The PDK used here is ASAP7 with modified .lib files: the timing, capacitance and power values were changed, while the .lef, .gds and wire RC files are unchanged. All results below are for the modified .lib, and differ from what the original PDK gives.

<file path="src/rtl/vga_pixel_out.sv">
// Pixel output stage: glyph shifter, RGBI colour mapping, sync/blank delay line and blink phase.
// Optional build macro CURSOR_EN adds a solid blinking block cursor on the latched cursor cell.
module vga_pixel_out #(
    parameter int SYNC_DLY  = 2,
    parameter int BLINK_BIT = 4
) (
    input  logic       pclk,
    input  logic       rst_n,
    input  logic       shload_n,
    input  logic [7:0] pix_data,
    input  logic [7:0] attr,
    input  logic       cursor_hit,
    input  logic       blank_in,
    input  logic       hsync_in,
    input  logic       vsync_in,
    output logic [3:0] rgbi,
    output logic       hsync,
    output logic       vsync,
    output logic       blank
);

    logic [7:0]          shift_q, shift_d;
    logic [7:0]          attr_q, attr_d;
    logic [BLINK_BIT:0]  cnt_q, cnt_d;
    logic                vs_prev_q;
    logic [SYNC_DLY-1:0] blank_dly_q, hs_dly_q, vs_dly_q;
    logic [3:0]          rgbi_q, rgbi_d;
    logic                blink_ph;
    logic [3:0]          bg_ext, fg_eff;
    logic                pix_on;

`ifdef CURSOR_EN
    logic cur_q, cur_d;

    always_comb begin
        cur_d = cur_q;
        if (!shload_n) begin
            cur_d = cursor_hit;
        end
    end

    always_ff @(posedge pclk or negedge rst_n) begin
        if (!rst_n) begin
            cur_q <= 1'b0;
        end else begin
            cur_q <= cur_d;
        end
    end
`else
    logic unused_cursor_hit;
    assign unused_cursor_hit = cursor_hit;
`endif

    // A load wins over the shift, so a held-low strobe keeps presenting pixel 0.
    always_comb begin
        shift_d = {shift_q[6:0], 1'b0};
        attr_d  = attr_q;
        if (!shload_n) begin
            shift_d = pix_data;
            attr_d  = attr;
        end
    end

    always_comb begin
        cnt_d = cnt_q;
        if (vsync_in && !vs_prev_q) begin
            cnt_d = cnt_q + {{BLINK_BIT{1'b0}}, 1'b1};
        end
    end

    always_comb begin
        blink_ph = cnt_q[BLINK_BIT];
        bg_ext   = {1'b0, attr_q[6:4]};
        fg_eff   = (attr_q[7] && blink_ph) ? bg_ext : attr_q[3:0];
        pix_on   = shift_q[7];
`ifdef CURSOR_EN
        if (cur_q && cnt_q[BLINK_BIT-1]) begin
            pix_on = 1'b1;
        end
`endif
        rgbi_d = blank_dly_q[SYNC_DLY-1] ? 4'h0 : (pix_on ? fg_eff : bg_ext);
    end

    always_ff @(posedge pclk or negedge rst_n) begin
        if (!rst_n) begin
            shift_q   <= 8'h00;
            attr_q    <= 8'h00;
            cnt_q     <= '0;
            vs_prev_q <= 1'b0;
            rgbi_q    <= 4'h0;
        end else begin
            shift_q   <= shift_d;
            attr_q    <= attr_d;
            cnt_q     <= cnt_d;
            vs_prev_q <= vsync_in;
            rgbi_q    <= rgbi_d;
        end
    end

    // Blank resets high so the DAC stays dark until real timing has propagated through.
    always_ff @(posedge pclk or negedge rst_n) begin
        if (!rst_n) begin
            blank_dly_q <= '1;
            hs_dly_q    <= '0;
            vs_dly_q    <= '0;
        end else begin
            blank_dly_q[0] <= blank_in;
            hs_dly_q[0]    <= hsync_in;
            vs_dly_q[0]    <= vsync_in;
            for (int i = 1; i < SYNC_DLY; i++) begin
                blank_dly_q[i] <= blank_dly_q[i-1];
                hs_dly_q[i]    <= hs_dly_q[i-1];
                vs_dly_q[i]    <= vs_dly_q[i-1];
            end
        end
    end

    assign rgbi  = rgbi_q;
    assign blank = blank_dly_q[SYNC_DLY-1];
    assign hsync = hs_dly_q[SYNC_DLY-1];
    assign vsync = vs_dly_q[SYNC_DLY-1];

endmodule

</file>
<file path="config.mk">
export PLATFORM = asap7
export DESIGN_NAME = vga_pixel_out
export DESIGN_NICKNAME = d
export VERILOG_FILES = /design/src/rtl/vga_pixel_out.sv
export SDC_FILE = /design/constraint.sdc
export NUM_CORES = 1
export LEC_CHECK = 0
export BUFFER_PORTS_ARGS = -buffer_cell BUFx2_ASAP7_75t_R
export CAP_MARGIN = 20
export CORE_UTILIZATION = 51
export CORNER = TC
export CTS_BUF_LIST = BUFx8_ASAP7_75t_R
export CTS_CLUSTER_DIAMETER = 20
export CTS_CLUSTER_SIZE = 8
export DETAILED_ROUTE_END_ITERATION = 6
export GPL_ROUTABILITY_DRIVEN = 0
export PLACE_DENSITY = 0.79
export SYNTH_ARGS = -nofsm -noshare
export SYNTH_HDL_FRONTEND = slang
export SYNTH_SLANG_ARGS = --single-unit
export TC_NLDM_LIB_FILES = /design/modified/asap7sc7p5t_AO_RVT_TT_nldm_211120.lib /design/modified/asap7sc7p5t_INVBUF_RVT_TT_nldm_220122.lib /design/modified/asap7sc7p5t_OA_RVT_TT_nldm_211120.lib /design/modified/asap7sc7p5t_SIMPLE_RVT_TT_nldm_211120.lib /design/modified/asap7sc7p5t_SEQ_RVT_TT_nldm_220123.lib
</file>
<file path="constraint.sdc">
# times in ps, capacitances in fF
create_clock -name pclk -period 200 [get_ports pclk]
set_input_delay 60 -clock pclk [delete_from_list [all_inputs] [get_ports pclk]]
set_output_delay 60 -clock pclk [all_outputs]
set_load 5 [all_outputs]
</file>
<file path="asap7_excerpts/config.mk">
# Excerpt of asap7/config.mk
# A value set with ?= is a default, which the design's own settings replace.
export DONT_USE_CELLS          = *x1p*_ASAP7* *xp*_ASAP7*
export DONT_USE_CELLS          += SDF* ICG*
export MIN_ROUTING_LAYER       ?= M2
export MIN_CLK_ROUTING_LAYER   ?= M4
export MAX_ROUTING_LAYER       ?= M7
</file>
<file path="asap7_excerpts/tech.lef">
# Excerpt of asap7/lef/asap7_tech_1x_201209.lef
LAYER M1
  TYPE ROUTING ;
  DIRECTION VERTICAL ;
  PITCH 0.036 ;
  WIDTH 0.018 ;
END M1
LAYER M2
  TYPE ROUTING ;
  DIRECTION HORIZONTAL ;
  WIDTH 0.018 ;
  PITCH 0.045 0.036 ;
END M2
LAYER M3
  TYPE ROUTING ;
  DIRECTION VERTICAL ;
  PITCH 0.036 ;
  WIDTH 0.018 ;
END M3
LAYER M4
  TYPE ROUTING ;
  DIRECTION HORIZONTAL ;
  PITCH 0.048 ;
  WIDTH 0.024 ;
END M4
LAYER M5
  TYPE ROUTING ;
  DIRECTION VERTICAL ;
  PITCH 0.048 ;
  WIDTH 0.024 ;
END M5
LAYER M6
  TYPE ROUTING ;
  DIRECTION HORIZONTAL ;
  PITCH 0.064 ;
  WIDTH 0.032 ;
END M6
LAYER M7
  TYPE ROUTING ;
  DIRECTION VERTICAL ;
  PITCH 0.064 ;
  WIDTH 0.032 ;
  TYPE ROUTING ;
  DIRECTION VERTICAL ;
END M7
# Excerpt of asap7/lef/asap7sc7p5t_28_R_1x_220121a.lef
SITE asap7sc7p5t
  CLASS CORE ;
  SIZE 0.054 BY 0.270 ;
END asap7sc7p5t
</file>
<file path="asap7_excerpts/setRC.tcl">
# Excerpt of asap7/setRC.tcl
# Resistance in kohm and capacitance in fF, per um of wire. Final timing uses extracted values instead.
set_layer_rc -layer M2 -resistance 4.62311E-02 -capacitance 1.84542E-01
set_layer_rc -layer M3 -resistance 3.63251E-02 -capacitance 1.53955E-01
set_layer_rc -layer M4 -resistance 2.03083E-02 -capacitance 1.89434E-01
set_layer_rc -layer M5 -resistance 1.93005E-02 -capacitance 1.71593E-01
set_layer_rc -layer M6 -resistance 1.18619E-02 -capacitance 1.76146E-01
set_layer_rc -layer M7 -resistance 1.25311E-02 -capacitance 1.47030E-01
set_wire_rc -signal -resistance 3.23151E-02 -capacitance 1.73323E-01
set_wire_rc -clock -resistance 5.13971E-02 -capacitance 1.44549E-01
</file>
<file path="asap7_excerpts/modified/cells.lib">
/* Modified .lib (not the original ASAP7 values) */
/* Excerpt of the modified library that the flow read. It holds, for a selection of cell families,
   the type with the most total area after synthesis of the first run. It also covers part of the
   worst setup path after synthesis of the first run. Some of that path's arcs have their delay
   table, with only the index points near the path's slews and loads. Where several tables fit an
   arc's edges, the slowest sets its delay; tables that set no delay on this path are left out.
   Further tables are examples, with their first few index points only. All files have the units and
   conditions of the first. Everything else is left out. */
/* /design/modified/asap7sc7p5t_AO_RVT_TT_nldm_211120.lib (modified) */
library (asap7sc7p5t_AO_RVT_TT_nldm_211120) {
  delay_model : table_lookup;
  capacitive_load_unit (1,ff);
  leakage_power_unit : "1pW";
  time_unit : "1ps";
  voltage_unit : "1V";
  nom_voltage : 0.7;
  lu_table_template (delay_template_7x7_x1) {
    variable_1 : input_net_transition;
    variable_2 : total_output_net_capacitance;
  }
  cell (AO21x1_ASAP7_75t_R) {
    area : 0.08748;
    leakage_power () {
      value : 144.386;
    }
    pin (Y) {
      direction : output;
      function : "(A1 * A2) + (B)";
      timing () {
        related_pin : "A1";
        timing_sense : positive_unate;
        timing_type : combinational;
        cell_rise (delay_template_7x7_x1) {
          index_1 ("5, 10");
          index_2 ("0.72, 1.44, 2.88");
          values ( \
            "27.5987, 33.0157, 42.8588", \
            "29.4326, 34.8469, 44.681" \
          );
        }
      }
    }
    pin (A1) {
      direction : input;
      capacitance : 0.411459;
    }
    pin (A2) {
      direction : input;
      capacitance : 0.421815;
    }
    pin (B) {
      direction : input;
      capacitance : 0.422345;
    }
  }
}
/* /design/modified/asap7sc7p5t_INVBUF_RVT_TT_nldm_220122.lib (modified) */
library (asap7sc7p5t_INVBUF_RVT_TT_nldm_211120) {
  lu_table_template (delay_template_7x7_x1) {
    variable_1 : input_net_transition;
    variable_2 : total_output_net_capacitance;
  }
  cell (BUFx2_ASAP7_75t_R) {
    area : 0.0729;
    leakage_power () {
      value : 282.402;
    }
    pin (Y) {
      direction : output;
      function : "A";
      timing () {
        related_pin : "A";
        timing_sense : positive_unate;
        timing_type : combinational;
        cell_rise (delay_template_7x7_x1) {
          index_1 ("5, 10, 20");
          index_2 ("1.44, 2.88");
          values ( \
            "28.6223, 34.2261", \
            "31.6268, 37.1129", \
            "37.0869, 42.6101" \
          );
        }
      }
    }
    pin (A) {
      direction : input;
      capacitance : 0.438109;
    }
  }
  cell (INVx1_ASAP7_75t_R) {
    area : 0.04374;
    leakage_power () {
      value : 54.7399;
    }
    pin (Y) {
      direction : output;
      function : "!A";
      timing () {
        related_pin : "A";
        timing_sense : negative_unate;
        timing_type : combinational;
        cell_rise (delay_template_7x7_x1) {
          index_1 ("5, 10, 20");
          index_2 ("0.72, 1.44");
          values ( \
            "7.59787, 10.8254", \
            "9.5693, 12.7775", \
            "12.7525, 16.7955" \
          );
        }
      }
    }
    pin (A) {
      direction : input;
      capacitance : 0.43395;
    }
  }
}
/* /design/modified/asap7sc7p5t_OA_RVT_TT_nldm_211120.lib (modified) */
library (asap7sc7p5t_OA_RVT_TT_nldm_211120) {
  lu_table_template (delay_template_7x7_x1) {
    variable_1 : input_net_transition;
    variable_2 : total_output_net_capacitance;
  }
  power_lut_template (power_template_7x7_x1) {
    variable_1 : input_transition_time;
    variable_2 : total_output_net_capacitance;
  }
  cell (OA21x2_ASAP7_75t_R) {
    area : 0.10206;
    leakage_power () {
      value : 179.6;
    }
    pin (Y) {
      direction : output;
      function : "(A1 * B) + (A2 * B)";
      timing () {
        related_pin : "A1";
        timing_sense : positive_unate;
        timing_type : combinational;
        cell_rise (delay_template_7x7_x1) {
          index_1 ("5, 10, 20");
          index_2 ("1.44, 2.88");
          values ( \
            "26.7143, 31.3851", \
            "28.6405, 33.3082", \
            "32.8331, 37.4298" \
          );
        }
      }
      internal_power () {
        related_pin : "B";
        when : "(!A1 * A2)";
        rise_power (power_template_7x7_x1) {
          index_1 ("5, 10, 20");
          index_2 ("1.44, 2.88, 5.76");
          values ( \
            "0.127008, 0.133145, 0.139372", \
            "0.1243, 0.130253, 0.136639", \
            "0.12124, 0.123996, 0.130932" \
          );
        }
      }
    }
    pin (A1) {
      direction : input;
      capacitance : 0.465935;
    }
    pin (A2) {
      direction : input;
      capacitance : 0.491308;
    }
    pin (B) {
      direction : input;
      capacitance : 0.481029;
    }
  }
}
/* /design/modified/asap7sc7p5t_SIMPLE_RVT_TT_nldm_211120.lib (modified) */
library (asap7sc7p5t_SIMPLE_RVT_TT_nldm_211120) {
  lu_table_template (delay_template_7x7_x1) {
    variable_1 : input_net_transition;
    variable_2 : total_output_net_capacitance;
  }
  power_lut_template (power_template_7x7_x1) {
    variable_1 : input_transition_time;
    variable_2 : total_output_net_capacitance;
  }
  cell (AND2x2_ASAP7_75t_R) {
    area : 0.08748;
    leakage_power () {
      value : 248.645;
    }
    pin (Y) {
      direction : output;
      function : "(A * B)";
      timing () {
        related_pin : "A";
        timing_sense : positive_unate;
        timing_type : combinational;
        cell_rise (delay_template_7x7_x1) {
          index_1 ("5, 10");
          index_2 ("1.44, 2.88, 5.76");
          values ( \
            "30.4135, 36.0217, 45.7655", \
            "32.3093, 37.9006, 47.6819" \
          );
        }
      }
    }
    pin (A) {
      direction : input;
      capacitance : 0.434993;
    }
    pin (B) {
      direction : input;
      capacitance : 0.47369;
    }
  }
  cell (NAND2x1_ASAP7_75t_R) {
    area : 0.08748;
    leakage_power () {
      value : 187.945;
    }
    pin (Y) {
      direction : output;
      function : "(!A) + (!B)";
      timing () {
        related_pin : "A";
        timing_sense : negative_unate;
        timing_type : combinational;
        cell_fall (delay_template_7x7_x1) {
          index_1 ("5, 10, 20");
          index_2 ("2.88, 5.76, 11.52");
          values ( \
            "21.0066, 33.619, 58.7993", \
            "23.1152, 35.7313, 60.9573", \
            "26.9092, 39.5733, 64.7589" \
          );
        }
      }
      internal_power () {
        related_pin : "B";
        rise_power (power_template_7x7_x1) {
          index_1 ("5, 10");
          index_2 ("0.72, 1.44, 2.88");
          values ( \
            "0.106642, 0.110884, 0.11432", \
            "0.102447, 0.105771, 0.109615" \
          );
        }
      }
    }
    pin (A) {
      direction : input;
      capacitance : 0.782245;
    }
    pin (B) {
      direction : input;
      capacitance : 0.782361;
    }
  }
  cell (NOR2x1_ASAP7_75t_R) {
    area : 0.08748;
    leakage_power () {
      value : 148.534;
    }
    pin (Y) {
      direction : output;
      function : "(!A * !B)";
      timing () {
        related_pin : "A";
        timing_sense : negative_unate;
        timing_type : combinational;
        cell_rise (delay_template_7x7_x1) {
          index_1 ("5, 10, 20");
          index_2 ("0.72, 1.44, 2.88");
          values ( \
            "8.9263, 11.6247, 16.9406", \
            "10.3724, 13.0921, 18.4357", \
            "12.6685, 15.6948, 21.067" \
          );
        }
      }
    }
    pin (A) {
      direction : input;
      capacitance : 0.841142;
    }
    pin (B) {
      direction : input;
      capacitance : 0.854431;
    }
  }
  cell (OR3x1_ASAP7_75t_R) {
    area : 0.08748;
    leakage_power () {
      value : 136.325;
    }
    pin (Y) {
      direction : output;
      function : "(A) + (B) + (C)";
    }
    pin (A) {
      direction : input;
      capacitance : 0.544188;
    }
    pin (B) {
      direction : input;
      capacitance : 0.508817;
    }
    pin (C) {
      direction : input;
      capacitance : 0.50908;
    }
  }
  cell (OR5x1_ASAP7_75t_R) {
    area : 0.11664;
    pin (Y) {
      direction : output;
      function : "(A) + (B) + (C) + (D) + (E)";
      timing () {
        related_pin : "E";
        timing_sense : positive_unate;
        timing_type : combinational;
        cell_fall (delay_template_7x7_x1) {
          index_1 ("20, 40");
          index_2 ("0.72, 1.44, 2.88");
          values ( \
            "55.1929, 60.3526, 68.6517", \
            "58.8758, 64.0511, 72.3385" \
          );
        }
      }
    }
    pin (A) {
      direction : input;
      capacitance : 0.475328;
    }
    pin (B) {
      direction : input;
      capacitance : 0.432094;
    }
    pin (C) {
      direction : input;
      capacitance : 0.430566;
    }
    pin (D) {
      direction : input;
      capacitance : 0.431145;
    }
    pin (E) {
      direction : input;
      capacitance : 0.465468;
    }
  }
  cell (TIEHIx1_ASAP7_75t_R) {
    area : 0.04374;
    leakage_power () {
      value : 1.50815;
    }
    pin (H) {
      direction : output;
      function : "1";
    }
  }
  cell (XOR2x2_ASAP7_75t_R) {
    area : 0.16038;
    leakage_power () {
      value : 411.587;
    }
    pin (Y) {
      direction : output;
      function : "(A * !B) + (!A * B)";
      timing () {
        related_pin : "B";
        timing_sense : negative_unate;
        timing_type : combinational;
        when : "A";
        cell_rise (delay_template_7x7_x1) {
          index_1 ("10, 20, 40, 80");
          index_2 ("1.44, 2.88");
          values ( \
            "53.1261, 59.0015", \
            "58.4961, 64.3707", \
            "67.6043, 73.581", \
            "80.6025, 86.4739" \
          );
        }
      }
    }
    pin (A) {
      direction : input;
      capacitance : 0.884004;
    }
    pin (B) {
      direction : input;
      capacitance : 0.93315;
    }
  }
}
/* /design/modified/asap7sc7p5t_SEQ_RVT_TT_nldm_220123.lib (modified) */
library (asap7sc7p5t_SEQ_RVT_TT_nldm_220123) {
  lu_table_template (delay_template_7x7) {
    variable_1 : input_net_transition;
    variable_2 : total_output_net_capacitance;
  }
  power_lut_template (passive_power_template_7x1) {
    variable_1 : input_transition_time;
  }
  cell (DFFASRHQNx1_ASAP7_75t_R) {
    area : 0.37908;
    leakage_power () {
      value : 539.598;
    }
    pin (QN) {
      direction : output;
      function : "IQN";
      timing () {
        related_pin : "CLK";
        timing_sense : non_unate;
        timing_type : rising_edge;
        cell_rise (delay_template_7x7) {
          index_1 ("5, 10");
          index_2 ("0.72, 1.44, 2.88");
          values ( \
            "47.1831, 51.9548, 59.8015", \
            "48.7698, 53.54, 61.392" \
          );
        }
      }
    }
    pin (CLK) {
      direction : input;
      capacitance : 0.328658;
      internal_power () {
        when : "(!D * !RESETN * !SETN * !QN)";
        rise_power (passive_power_template_7x1) {
          index_1 ("5, 10");
          values ( \
            "0.234972, 0.232415" \
          );
        }
      }
    }
    pin (D) {
      direction : input;
      capacitance : 0.398792;
    }
    pin (RESETN) {
      direction : input;
      capacitance : 0.525251;
    }
    pin (SETN) {
      direction : input;
      capacitance : 0.766409;
    }
    ff (IQN,IQNN) {
      clear : "!SETN";
      clocked_on : "CLK";
      next_state : "!D";
      preset : "!RESETN";
    }
  }
}
</file>
Results with the modified .lib:
# Word-level counts from Yosys, hierarchy flattened
# Cells that the tools add are included.
[classes] addsub=1 reduce_logical=3 mux=4
[ops] op="4-bit 2-to-1 mux" count=3
[ops] op="8-bit 2-to-1 mux" count=1
[ops] op="5-bit by 1-bit adder with 5-bit output, second input constant" count=1
[ops] op="1-bit logical AND" count=2
[ops] op="1-bit zero test" count=1
[word_totals] regBits=32 output_inout_bits=7 in_bits=23 wordCells=16

# Longest topological paths before layout
# Gate-level depths: netlist of the first run.
[logic_depth] ltp_word=4 depth_mapped=4 depth_no_buf=3

# Worst setup path after synthesis of the first run
# Ideal clock, no wire load.
[synth_path] path_kind="input to register" startpoint="input vsync_in" endpoint="register cnt_q[4]" setup_time_ps=20.1 path_slack_ps=-15.0 path_buffers=0 arrival_ps=194.9 cell_stages=3 required_time_ps=179.9 cell_sequence="NAND2x1 > OR5x1 > XOR2x2"
[synth_via] elab_chain_len=1
[synth_rtl] element="start: declaration" line="15" text="input logic vsync_in,"
[synth_rtl] element="1-bit logical AND" line="66" text="if (vsync_in && !vs_prev_q) begin"
[synth_rtl] element="end signal: assignment" line="94" text="cnt_q <= cnt_d;"
[synth_rtl] element="end: declaration" line="24" text="logic [BLINK_BIT:0] cnt_q, cnt_d;"
# Every way passes these cells.
# A chain may end at the register's enable or synchronous reset.

# Worst setup path in the final report of the first run
[layout_path] startpoint="register blank_dly_q[1]" endpoint="output blank"
[layout_rtl] element="start: declaration" line="26" text="logic [SYNC_DLY-1:0] blank_dly_q, hs_dly_q, vs_dly_q;"
[layout_rtl] element="start signal: indexed assignment" line="111" text="blank_dly_q[i] <= blank_dly_q[i-1];"
[layout_rtl] element="end: declaration" line="19" text="output logic blank"
# No word-level cell between the ends.

# Use of the excerpt's cells after synthesis of the first run
[synth_cell_usage] cell="DFFASRHQNx1" count=31 total_area_um2=11.751
[synth_cell_usage] cell="OA21x2" count=8 total_area_um2=0.816
[synth_cell_usage] cell="NAND2x1" count=9 total_area_um2=0.787
[synth_cell_usage] cell="INVx1" count=17 total_area_um2=0.744
[synth_cell_usage] cell="XOR2x2" count=4 total_area_um2=0.642
[synth_cell_usage] cell="AND2x2" count=7 total_area_um2=0.612
[synth_cell_usage] cell="AO21x1" count=7 total_area_um2=0.612
[synth_cell_usage] cell="BUFx2" count=8 total_area_um2=0.583
[synth_cell_usage] cell="OR3x1" count=4 total_area_um2=0.350
[synth_cell_usage] cell="NOR2x1" count=2 total_area_um2=0.175
[synth_cell_usage] cell="OR5x1" count=1 total_area_um2=0.117
[synth_cell_usage] cell="TIEHIx1" count=1 total_area_um2=0.044
[synth_cell_usage] cell="types not in the excerpt (9)" count=13 total_area_um2=1.589
[synth_cell_usage] cell="all cells" count=112 total_area_um2=18.823

# Cell delays on the worst setup path before layout of the first run
# Ideal clock, no wire load.
[synth_launch] path_kind="input to register" input_arrival_ps=60.0
[synth_path_arcs] cell="NAND2x1" pins="A to Y" edge_in_out="rise to fall" input_slew_ps=0.0 load_fF=3.22 arc_delay_ps=20.4
[synth_path_arcs] cell="OR5x1" pins="E to Y" edge_in_out="fall to fall" input_slew_ps=38.8 load_fF=0.93 arc_delay_ps=60.1
[synth_path_arcs] cell="XOR2x2" pins="B to Y" edge_in_out="fall to rise" input_slew_ps=20.3 load_fF=0.40 arc_delay_ps=54.4
[synth_path_end] arrival_ps=194.9 required_time_ps=179.9 path_slack_ps=-15.0

Results with the modified .lib:
==> results_dict.tcl, run 1 <==
set metrics [dict create \
    outcome "complete, but fails checks" \
    violations "negative setup slack" \
    fin_util_pct 69.97 \
    fp.dieArea_um2 65.21 \
    clockRootBuffer "BUFx8" \
    grt_pass1_vias 1193 \
    drt_iter0_markers 19 \
    vias_per_cell 5.068 \
    cts_tree "built" \
    intPower_uw 279.8 \
    worstMarginPinSlew_ps 144.5 \
    slew_headroom_pct 54.85 \
    die_x_um 8.075 \
    synth_top_area_cell "DFFASRHQNx1" \
    yosys_warnings 1 \
    cts-htree-levels 2 \
    cts_made_buffers 5 \
    yosysUniqueCellTypes 21 \
    synthCells 112 \
    yosys-top-cells-area "DFFASRHQNx1, OA21x2, NAND2x1, INVx1, XOR2x2" \
    n_antenna_cell 0 \
    dp.cells 208 \
    dieHeight_um 8.075 \
    p_sw_share_pct 27.82 \
    detail_route.wl_per_cell_um 1.294 \
    post-place-ws_ps -55.28 \
    num_vias 1120 \
    netSwitchingPower_uw 107.9 \
    seq_power_share_pct 48.1 \
    synth_most_common_cell "DFFASRHQNx1" \
    clockPowerShare_pct 31.4 \
    worstSkewPairLatency_ps 79 \
    rsz0062_at_grt "true" \
    start_util_pct 52.40 \
    syn_area_um2 18.82 \
    setup_viol 8 \
    core_um2 35.93 \
    hold_class "primary input to flop" \
    ys_ff_latch 31 \
    irDropWorstVdd_v 0.004906 \
    p_comb_share_pct 20.5 \
    fin_cells 221 \
    crit_type "flop to primary output" \
    track_usage_pct 6.168 \
    wirelength_um 286 \
    grt_max_degree 25 \
    drt.antenna.violating_nets 0 \
    ys_seq_area_share_pct 62.43 \
    ys_async_sr_fraction_pct 100.0 \
    io_pins 30 \
    nets 199 \
    worstSetupStartpointType "flop" \
    grt_pass1_wl_um 478 \
    finalCritPeriodShare_pct 121.5 \
    p_leak_nw 29.67 \
    final_cell_area_um2 25.14 \
    hpwlAfterDp_um 217.5 \
    timing.max_cap.violations 0 \
    cp-end-kind "primary output" \
    finalMaxSlewViolations 0 \
    drcViolationCount 0 \
    grt.overflow.total 0 \
    synth_top_area_share_pct 62.43 \
    place_area_um2 22.88 \
    final_layout_size_suffix_gt1_share_pct 44.63 \
    drtPass1Iterations 3 \
    worst_ep_required_time_ps 140 \
    clock_sinks 31 \
    syn2layout_area_growth_pct 33.54 \
    clock_skew_ps 2.219 \
    synth_ff_type "DFFASRHQNx1" \
    clock_path_buffers 2 \
    cp.arrival_ps 183 \
    p_per_area_mw_per_mm2 15430 \
    finalHoldViolations 0 \
    synthTopCellsByCount "DFFASRHQNx1, INVx1, NAND2x1, BUFx2, OA21x2" \
    crit_fanout 2 \
    finalCriticalPeriod_ps 243.1 \
    io_buffers 28 \
    avgSynthCellArea_um2 0.1681 \
    max_freq_mhz 4114 \
    power_uw 387.7 \
    cts.clk_slew.worst_paths_ps 19 \
    rows 22 \
    worst_slack_ps -43.09 \
]
==> cell families (layout without fill, tap and decap cells) <==
logic type | after synthesis | after routing | share of synthesized area [%]
XOR/XNOR | 4 | 4 | 3.408
AND/OR/NAND/NOR | 27 | 27 | 13.40
flip-flops | 31 | 31 | 62.43
AO/OA/AOI/OAI | 19 | 19 | 10.07
buffers and inverters | 30 | 65 | 10.46
other | 1 | 31 | 0.2324
==> repair_timing <==
| item | in CTS | in global routing |
|---|---|---|
| setup endpoints to repair | 9 | 10 |
| pin swaps | 4 | 1 |
| resized for setup | 28 | 0 |
| hold buffers | 4 | 0 |
| hold endpoints to repair | 10 | 0 |
| setup buffers | 1 | 0 |
==> power by group through the flow <==
stage,Clock (mW),Sequential [mW],Combinational [mW]
finish,0.122,0.186,0.0796
floorplan,0,0.187,0.0589
detailed placement,0,0.189,0.0731
global placement,0,0.189,0.0718
CTS,0.124,0.187,0.0796
global route,0.130,0.188,0.0845
==> flip-flops by register name, indices dropped and copies added (netlist names) <==
name / flops
attr_q: 8
blank_dly_q: 2
cnt_q: 5
hs_dly_q: 2
rgbi: 4
shift_q: 8
vs_dly_q: 2
==> cells in the final DEF (no fill, tap or decap), types with 8 or more instances in the layout <==
| cell | netlist | routed |
|---|---|---|
| DFFASRHQNx1 | 31 | 31 |
| INVx2 | 1 | 8 |
| TIEHIx1 | 1 | 31 |
| BUFx2 | 8 | 25 |
| OA21x2 | 8 | 8 |
| NAND2x1 | 9 | 8 |
| INVx1 | 17 | 11 |
==> metrics by stage <==
| stage | TNS, ps | hold slack (ps) |
|---|---|---|
| after floorplan | -1.209 | 35.47 |
| after global placement | -848.0 | 42.55 |
| after detailed placement | -871.3 | 43.48 |
| after CTS | -271.8 | 19.34 |
| after global routing | -304.2 | 18.15 |
| final | -261.5 | 20.38 |
==> final timing paths <==
kind	from	end	slack [ps]	cells after the start
min in group asynchronous	rst_n	hs_dly_q[1]$_DFF_PN0_	25	2
setup reg to reg	vs_dly_q[0]$_DFF_PN0_	cnt_q[4]$_DFFE_PN0P_	-4	3
max in group asynchronous	rst_n	shift_q[6]$_DFF_PN0_	90	3
hold reg to reg	hs_dly_q[0]$_DFF_PN0_	hs_dly_q[1]$_DFF_PN0_	43	1
hold / removal	pix_data[1]	shift_q[1]$_DFF_PN0_	20	2
setup / recovery	blank_dly_q[1]$_DFF_PN1_	blank	-43	2
==> worst max-delay path: stages (launching register included) <==
cell and delay, ps:
DFFASRHQNx1 59, INVx2 13, BUFx6f 32
==> layout make-up <==
type / count / area, um2
tie cells: 31 / 1.356
inverters: 18 / 0.9040
flip-flops and latches: 31 / 11.75
clock inverters: 1 / 0.04374
repair buffers: 39 / 3.455
clock buffers: 7 / 1.225
fillers: 181 / 10.79
well taps: 44 / 1.283
multi-input cells: 50 / 5.118
==> layer usage <==
layer	routed length (um)	global-route usage [%]
M2	87	9.723
M3	151	13.11
M4	27	3.713
M5	19	3.900
M6	0	0
M7	0	0
Power figures use the tool's default switching activity.
==> run 2, diff against run 1 <==
ABC_AREA = 1   (was default)
CORE_UTILIZATION = 52   (was 51)
SETUP_SLACK_MARGIN = 2.0   (was default)
Results with the modified .lib:
==> results_dict.tcl, run 2 <==
set metrics [dict create \
    grt_max_degree 32 \
    max_freq_mhz 4110 \
    largestRegisters "attr_q: 8 flops, shift_q: 8 flops, cnt_q: 5 flops" \
    irDropWorstVdd_v 0.005778 \
    slew_headroom_pct 77.66 \
    finalSetupTns_ps -254.0 \
    timing.max_cap.violations 0 \
    finalCritPeriodShare_pct 121.7 \
    cp-end-kind "primary output" \
    finalMaxSlewViolations 0 \
    clock_skew_ps 1.992 \
    syn2layout_area_growth_pct 26.70 \
    setup_viol 7 \
    synthCells 135 \
    grt_pass1_wl_um 483 \
    io_buffers 28 \
    drtPass1Iterations 2 \
    clock_sinks 31 \
    fin_cells 235 \
    worst_ep_required_time_ps 140 \
    clock_path_buffers 2 \
    ys_seq_area_share_pct 57.24 \
    synth_top_area_cell "DFFASRHQNx1" \
    yosysUniqueCellTypes 17 \
    num_vias 1102 \
    syn_area_um2 20.53 \
    synthTopCellsByCount "NOR2x1, DFFASRHQNx1, INVx1, AO21x1, BUFx3" \
    violations "negative setup slack" \
    dp.cells 222 \
    cts.clk_slew.worst_paths_ps 20 \
    worstMarginPinSlew_ps 71.48 \
    dieHeight_um 8.283 \
    whs_path_depth 2 \
    synth_top_area_share_pct 57.24 \
    rows 22 \
    clockRootBuffer "BUFx8" \
    grt_pass1_vias 1195 \
    layout_common_cells "NOR2x1, DFFASRHQNx1, TIEHIx1, BUFx2, INVx1" \
    core_um2 36.89 \
    outcome "complete, but fails checks" \
    nets 213 \
    p_per_area_mw_per_mm2 15150 \
    final_common_cell "NOR2x1" \
    avgSynthCellArea_um2 0.1521 \
    track_usage_pct 5.796 \
    post-place-ws_ps 5.004 \
    yosys-top-cells-area "DFFASRHQNx1, NOR2x1, AO21x1, BUFx3, INVx1" \
    p_leak_nw 28.86 \
    grt.overflow.total 0 \
    cp.arrival_ps 183 \
    worstSetupStartpointType "flop" \
    cts_made_buffers 5 \
    drcViolationCount 0 \
    finalHoldViolations 0 \
    synth_ff_type "DFFASRHQNx1" \
    cts_tree "built" \
    drt.antenna.violating_nets 0 \
    reg2reg_depth 5 \
    wirelength_um 263 \
    start_util_pct 55.65 \
    ys_async_sr_fraction_pct 100.0 \
    detail_route.wl_per_cell_um 1.119 \
    cts-htree-levels 2 \
    drt_iter0_markers 8 \
    worst_slack_ps -43.32 \
    fin_util_pct 70.51 \
    n_antenna_cell 0 \
    finalCriticalPeriod_ps 243.3 \
    crit_fanout 2 \
    power_uw 393.9 \
    hold_ws_ps 22.72 \
    place_area_um2 23.75 \
    final_cell_area_um2 26.01 \
    final_layout_size_suffix_gt1_share_pct 29.32 \
    hold_class "primary input to flop" \
    synth_most_common_cell "NOR2x1" \
    hpwlAfterDp_um 204.2 \
    vias_per_cell 4.689 \
    io_pins 30 \
    die_x_um 8.283 \
    ys_ff_latch 31 \
    yosys_warnings 1 \
    rsz0062_at_grt "true" \
    fp.dieArea_um2 68.61 \
    worstSkewPairLatency_ps 78 \
    crit_type "flop to primary output" \
]
[run 2: cell count changes after synthesis, moves of 4 or more]
cell	previous run	this run
AND2x2	7	1
AO21x1	7	15
BUFx2	8	1
BUFx3	2	15
INVx1	17	23
NAND2x1	9	2
NOR2x1	2	32
NOR3x1	0	6
OA21x2	8	2
OR3x1	4	0
XOR2x2	4	0
[run 2: report_power, final]
group	switching, mW	leakage, nW	internal, mW
Clock	0.0481	3.49	0.0731
Sequential	0.0194	10.1	0.163
Combinational	0.0535	15.3	0.0374
[run 2: worst paths after layout]
check / from / end / slack [ps]
worst max-delay path: blank_dly_q[1]$_DFF_PN1_ / blank / -43
min in group asynchronous: rst_n / attr_q[3]$_DFFE_PN0N_ / 24
worst min register to register: blank_dly_q[0]$_DFF_PN1_ / blank_dly_q[1]$_DFF_PN1_ / 40
max in group asynchronous: rst_n / cnt_q[3]$_DFFE_PN0P_ / 99
worst max register to register: cnt_q[4]$_DFFE_PN0P_ / rgbi[2]$_DFF_PN0_ / 28
worst min-delay path: pix_data[5] / shift_q[5]$_DFF_PN0_ / 23
[run 2: what timing repair did]
| item | in CTS | in global routing |
|---|---|---|
| gates resized for setup | 28 | 0 |
| setup buffers | 1 | 0 |
| cloned | 0 | 0 |
| hold buffers | 4 | 0 |
| hold endpoints to repair | 10 | 0 |
| setup endpoints to repair | 7 | 7 |
[run 2: cell type report]
class                      count  area, um2
sequential                    31      11.75
fill                         180      10.88
multi-input combinational     60      5.788
timing repair buffer          36      3.310
tie                           31      1.356
tap                           44      1.283
inverter                      25      1.254
clock buffer                   7      1.225
clock inverter                 1    0.04374
[run 2: metal layers]
layer	share of wire (%)	track usage, %	up-vias	routed length [um]
M1	-	-	463	-
M2	33	9.954	568	86
M3	48	10.92	54	125
M4	13	4.814	17	33
M5	6.5	3.195	0	17
M6	0	0	0	0
M7	0	0	-	0
[run 2: cells by family (layout without fill, tap and decap cells)]
group / count (synthesis) / count (layout) / synth area share (%)
flip-flops: 31 / 31 / 57.24
other: 1 / 31 / 0.2131
buffers and inverters: 43 / 69 / 14.35
XOR/XNOR: 1 / 1 / 0.7813
AO/OA/AOI/OAI: 17 / 17 / 7.386
AND/OR/NAND/NOR: 42 / 42 / 20.03
[run 2: critical path: stages (launching register included)]
cell and delay [ps]:
DFFASRHQNx1 58, INVx2 14, BUFx6f 33
==> run 3, diff against run 2 <==
BUFFER_PORTS_ARGS = default   (was -buffer_cell BUFx2_ASAP7_75t_R)
CORE_UTILIZATION = 58   (was 52)
DONT_BUFFER_PORTS = 1   (was default)
MAX_ROUTING_LAYER = M5   (was default)
Results with the modified .lib:
==> results_dict.tcl, run 3 (same netlist as run 2, synthesis figures left out) <==
set metrics [dict create \
    hold_class "primary input to flop" \
    drcViolationCount 0 \
    p_leak_nw 22.81 \
    fin_util_pct 71.91 \
    violations "negative setup slack" \
    cts_made_buffers 5 \
    finalHoldViolations 0 \
    n_antenna_cell 0 \
    drt_iter0_markers 13 \
    worstMarginPinSlew_ps 166.2 \
    detail_route.wl_per_cell_um 1.294 \
    highest_layer "M5" \
    nets 200 \
    largestRegisters "attr_q: 8 flops, shift_q: 8 flops, cnt_q: 5 flops" \
    clock_path_buffers 2 \
    m2_length_um 93 \
    wirelength_um 282 \
    critPathTopFamily "flip-flops" \
    crit_buf_inv 1 \
    power_uw 364.1 \
    cts-htree-levels 2 \
    start_util_pct 61.51 \
    worstSkewPairLatency_ps 78 \
    cp.arrival_ps 165 \
    die_x_um 7.949 \
    cts.clk_slew.worst_paths_ps 19 \
    slew_headroom_pct 48.07 \
    worstHoldStart "vsync_in" \
    p_per_area_mw_per_mm2 15170 \
    wl_m3_um 140 \
    worst_ep_required_time_ps 140 \
    rows 21 \
    outcome "complete, but fails checks" \
    reg2reg_depth 5 \
    max_freq_mhz 4448 \
    grt_max_degree 32 \
    cts_setup_buffers 0 \
    worst_slack_ps -24.82 \
    io_buffers 0 \
    grt_pass1_wl_um 477 \
    drt.antenna.violating_nets 0 \
    irDropWorstVdd_v 0.009593 \
    num_vias 1096 \
    worstSetupStartpointType "flop" \
    cts_tree "built" \
    clock_sinks 31 \
    crit_type "flop to primary output" \
    crit_fanout 4 \
    clock_skew_ps 2.363 \
    hold_ws_ps 12.56 \
    setup_viol 7 \
    min_to "cnt_q[2]$_DFFE_PN0P_" \
    rsz0062_at_grt "true" \
    final_common_cell "NOR2x1" \
    hpwlAfterDp_um 184 \
    core_um2 33.37 \
    syn2layout_area_growth_pct 16.90 \
    timing.max_cap.violations 0 \
    layout_common_cells "NOR2x1, DFFASRHQNx1, TIEHIx1, BUFx2, INVx1" \
    clockRootBuffer "BUFx8" \
    cp_cell_sequence "INVx4" \
    finalCriticalPeriod_ps 224.8 \
    m4WireLength_um 30 \
    post-place-ws_ps 21.69 \
    final_layout_size_suffix_gt1_share_pct 23.30 \
    vias_per_cell 5.028 \
    drtPass1Iterations 2 \
    track_usage_pct 8.473 \
    rrSetupSlack_ps 25 \
    cp-startpoint "blank_dly_q[1]$_DFF_PN1_" \
    slowest_delay_ps 63 \
    grt_pass1_vias 1125 \
    whs_path_depth 3 \
    finalCritPeriodShare_pct 112.4 \
    r2r_end "rgbi[1]$_DFF_PN0_" \
    dieHeight_um 7.949 \
    regToRegStartpoint "cnt_q[4]$_DFFE_PN0P_" \
    cp-end-kind "primary output" \
    finalMaxSlewViolations 0 \
    grt.overflow.total 0 \
    fp.dieArea_um2 63.19 \
    io_pins 30 \
    slowest_stage "DFFASRHQNx1" \
]
[run 3: cell types whose count changed in the layout (fill, tap and decap cells not counted), sizes merged]
cell	previous run	this run
BUF	43	28
[run 3: routing by layer]
layer | global-route usage (%) | vias up
M1 | - | 435
M7 | - | -
M5 | 4.037 | 0
M2 | 11.49 | 591
M4 | 4.508 | 20
M6 | - | 0
M3 | 12.34 | 50
[run 3: cell type report]
class                      instances  area (um2)
clock buffer                       5      0.8748
clock inverter                     1     0.04374
fill                             172       9.375
inverter                          25       1.283
multi-input combinational         60       5.788
sequential                        31       11.75
tap                               42       1.225
tie                               31       1.356
timing repair buffer              23       1.677
[run 3: where the power goes]
group / internal (mW) / switching [mW] / leakage, nW
sequential: 0.163 / 0.0198 / 10.1
clock: 0.0526 / 0.0463 / 2.50
combinational: 0.0310 / 0.0516 / 10.2
total: 0.246 / 0.118 / 22.8
[run 3: through the flow]
step	TNS [ps]	instances	area, um2
6_report	-104.0	218	24.00
3_3_place_gp	0	189	21.27
4_1_cts	-115.0	218	24.00
5_1_grt	-141.2	218	24.00
3_5_place_dp	0	189	21.27
2_1_floorplan	0	165	21.84
[run 3: worst max path at each step]
| stage | endpoint | cells past startpoint |
|---|---|---|
| global route | blank | 1 |
| detailed placement | rgbi[1]$_DFF_PN0_ | 5 |
| CTS | blank | 1 |
| finish | blank | 1 |
| floorplan | attr_q[4]$_DFFE_PN0N_ | 4 |
| global placement | rgbi[0]$_DFF_PN0_ | 5 |
[run 3: what timing repair did]
item,in CTS,in global routing
hold buffers,23,0
endpoints found under the hold margin,50,0
setup endpoints to repair,7,7
gates resized for setup,9,0
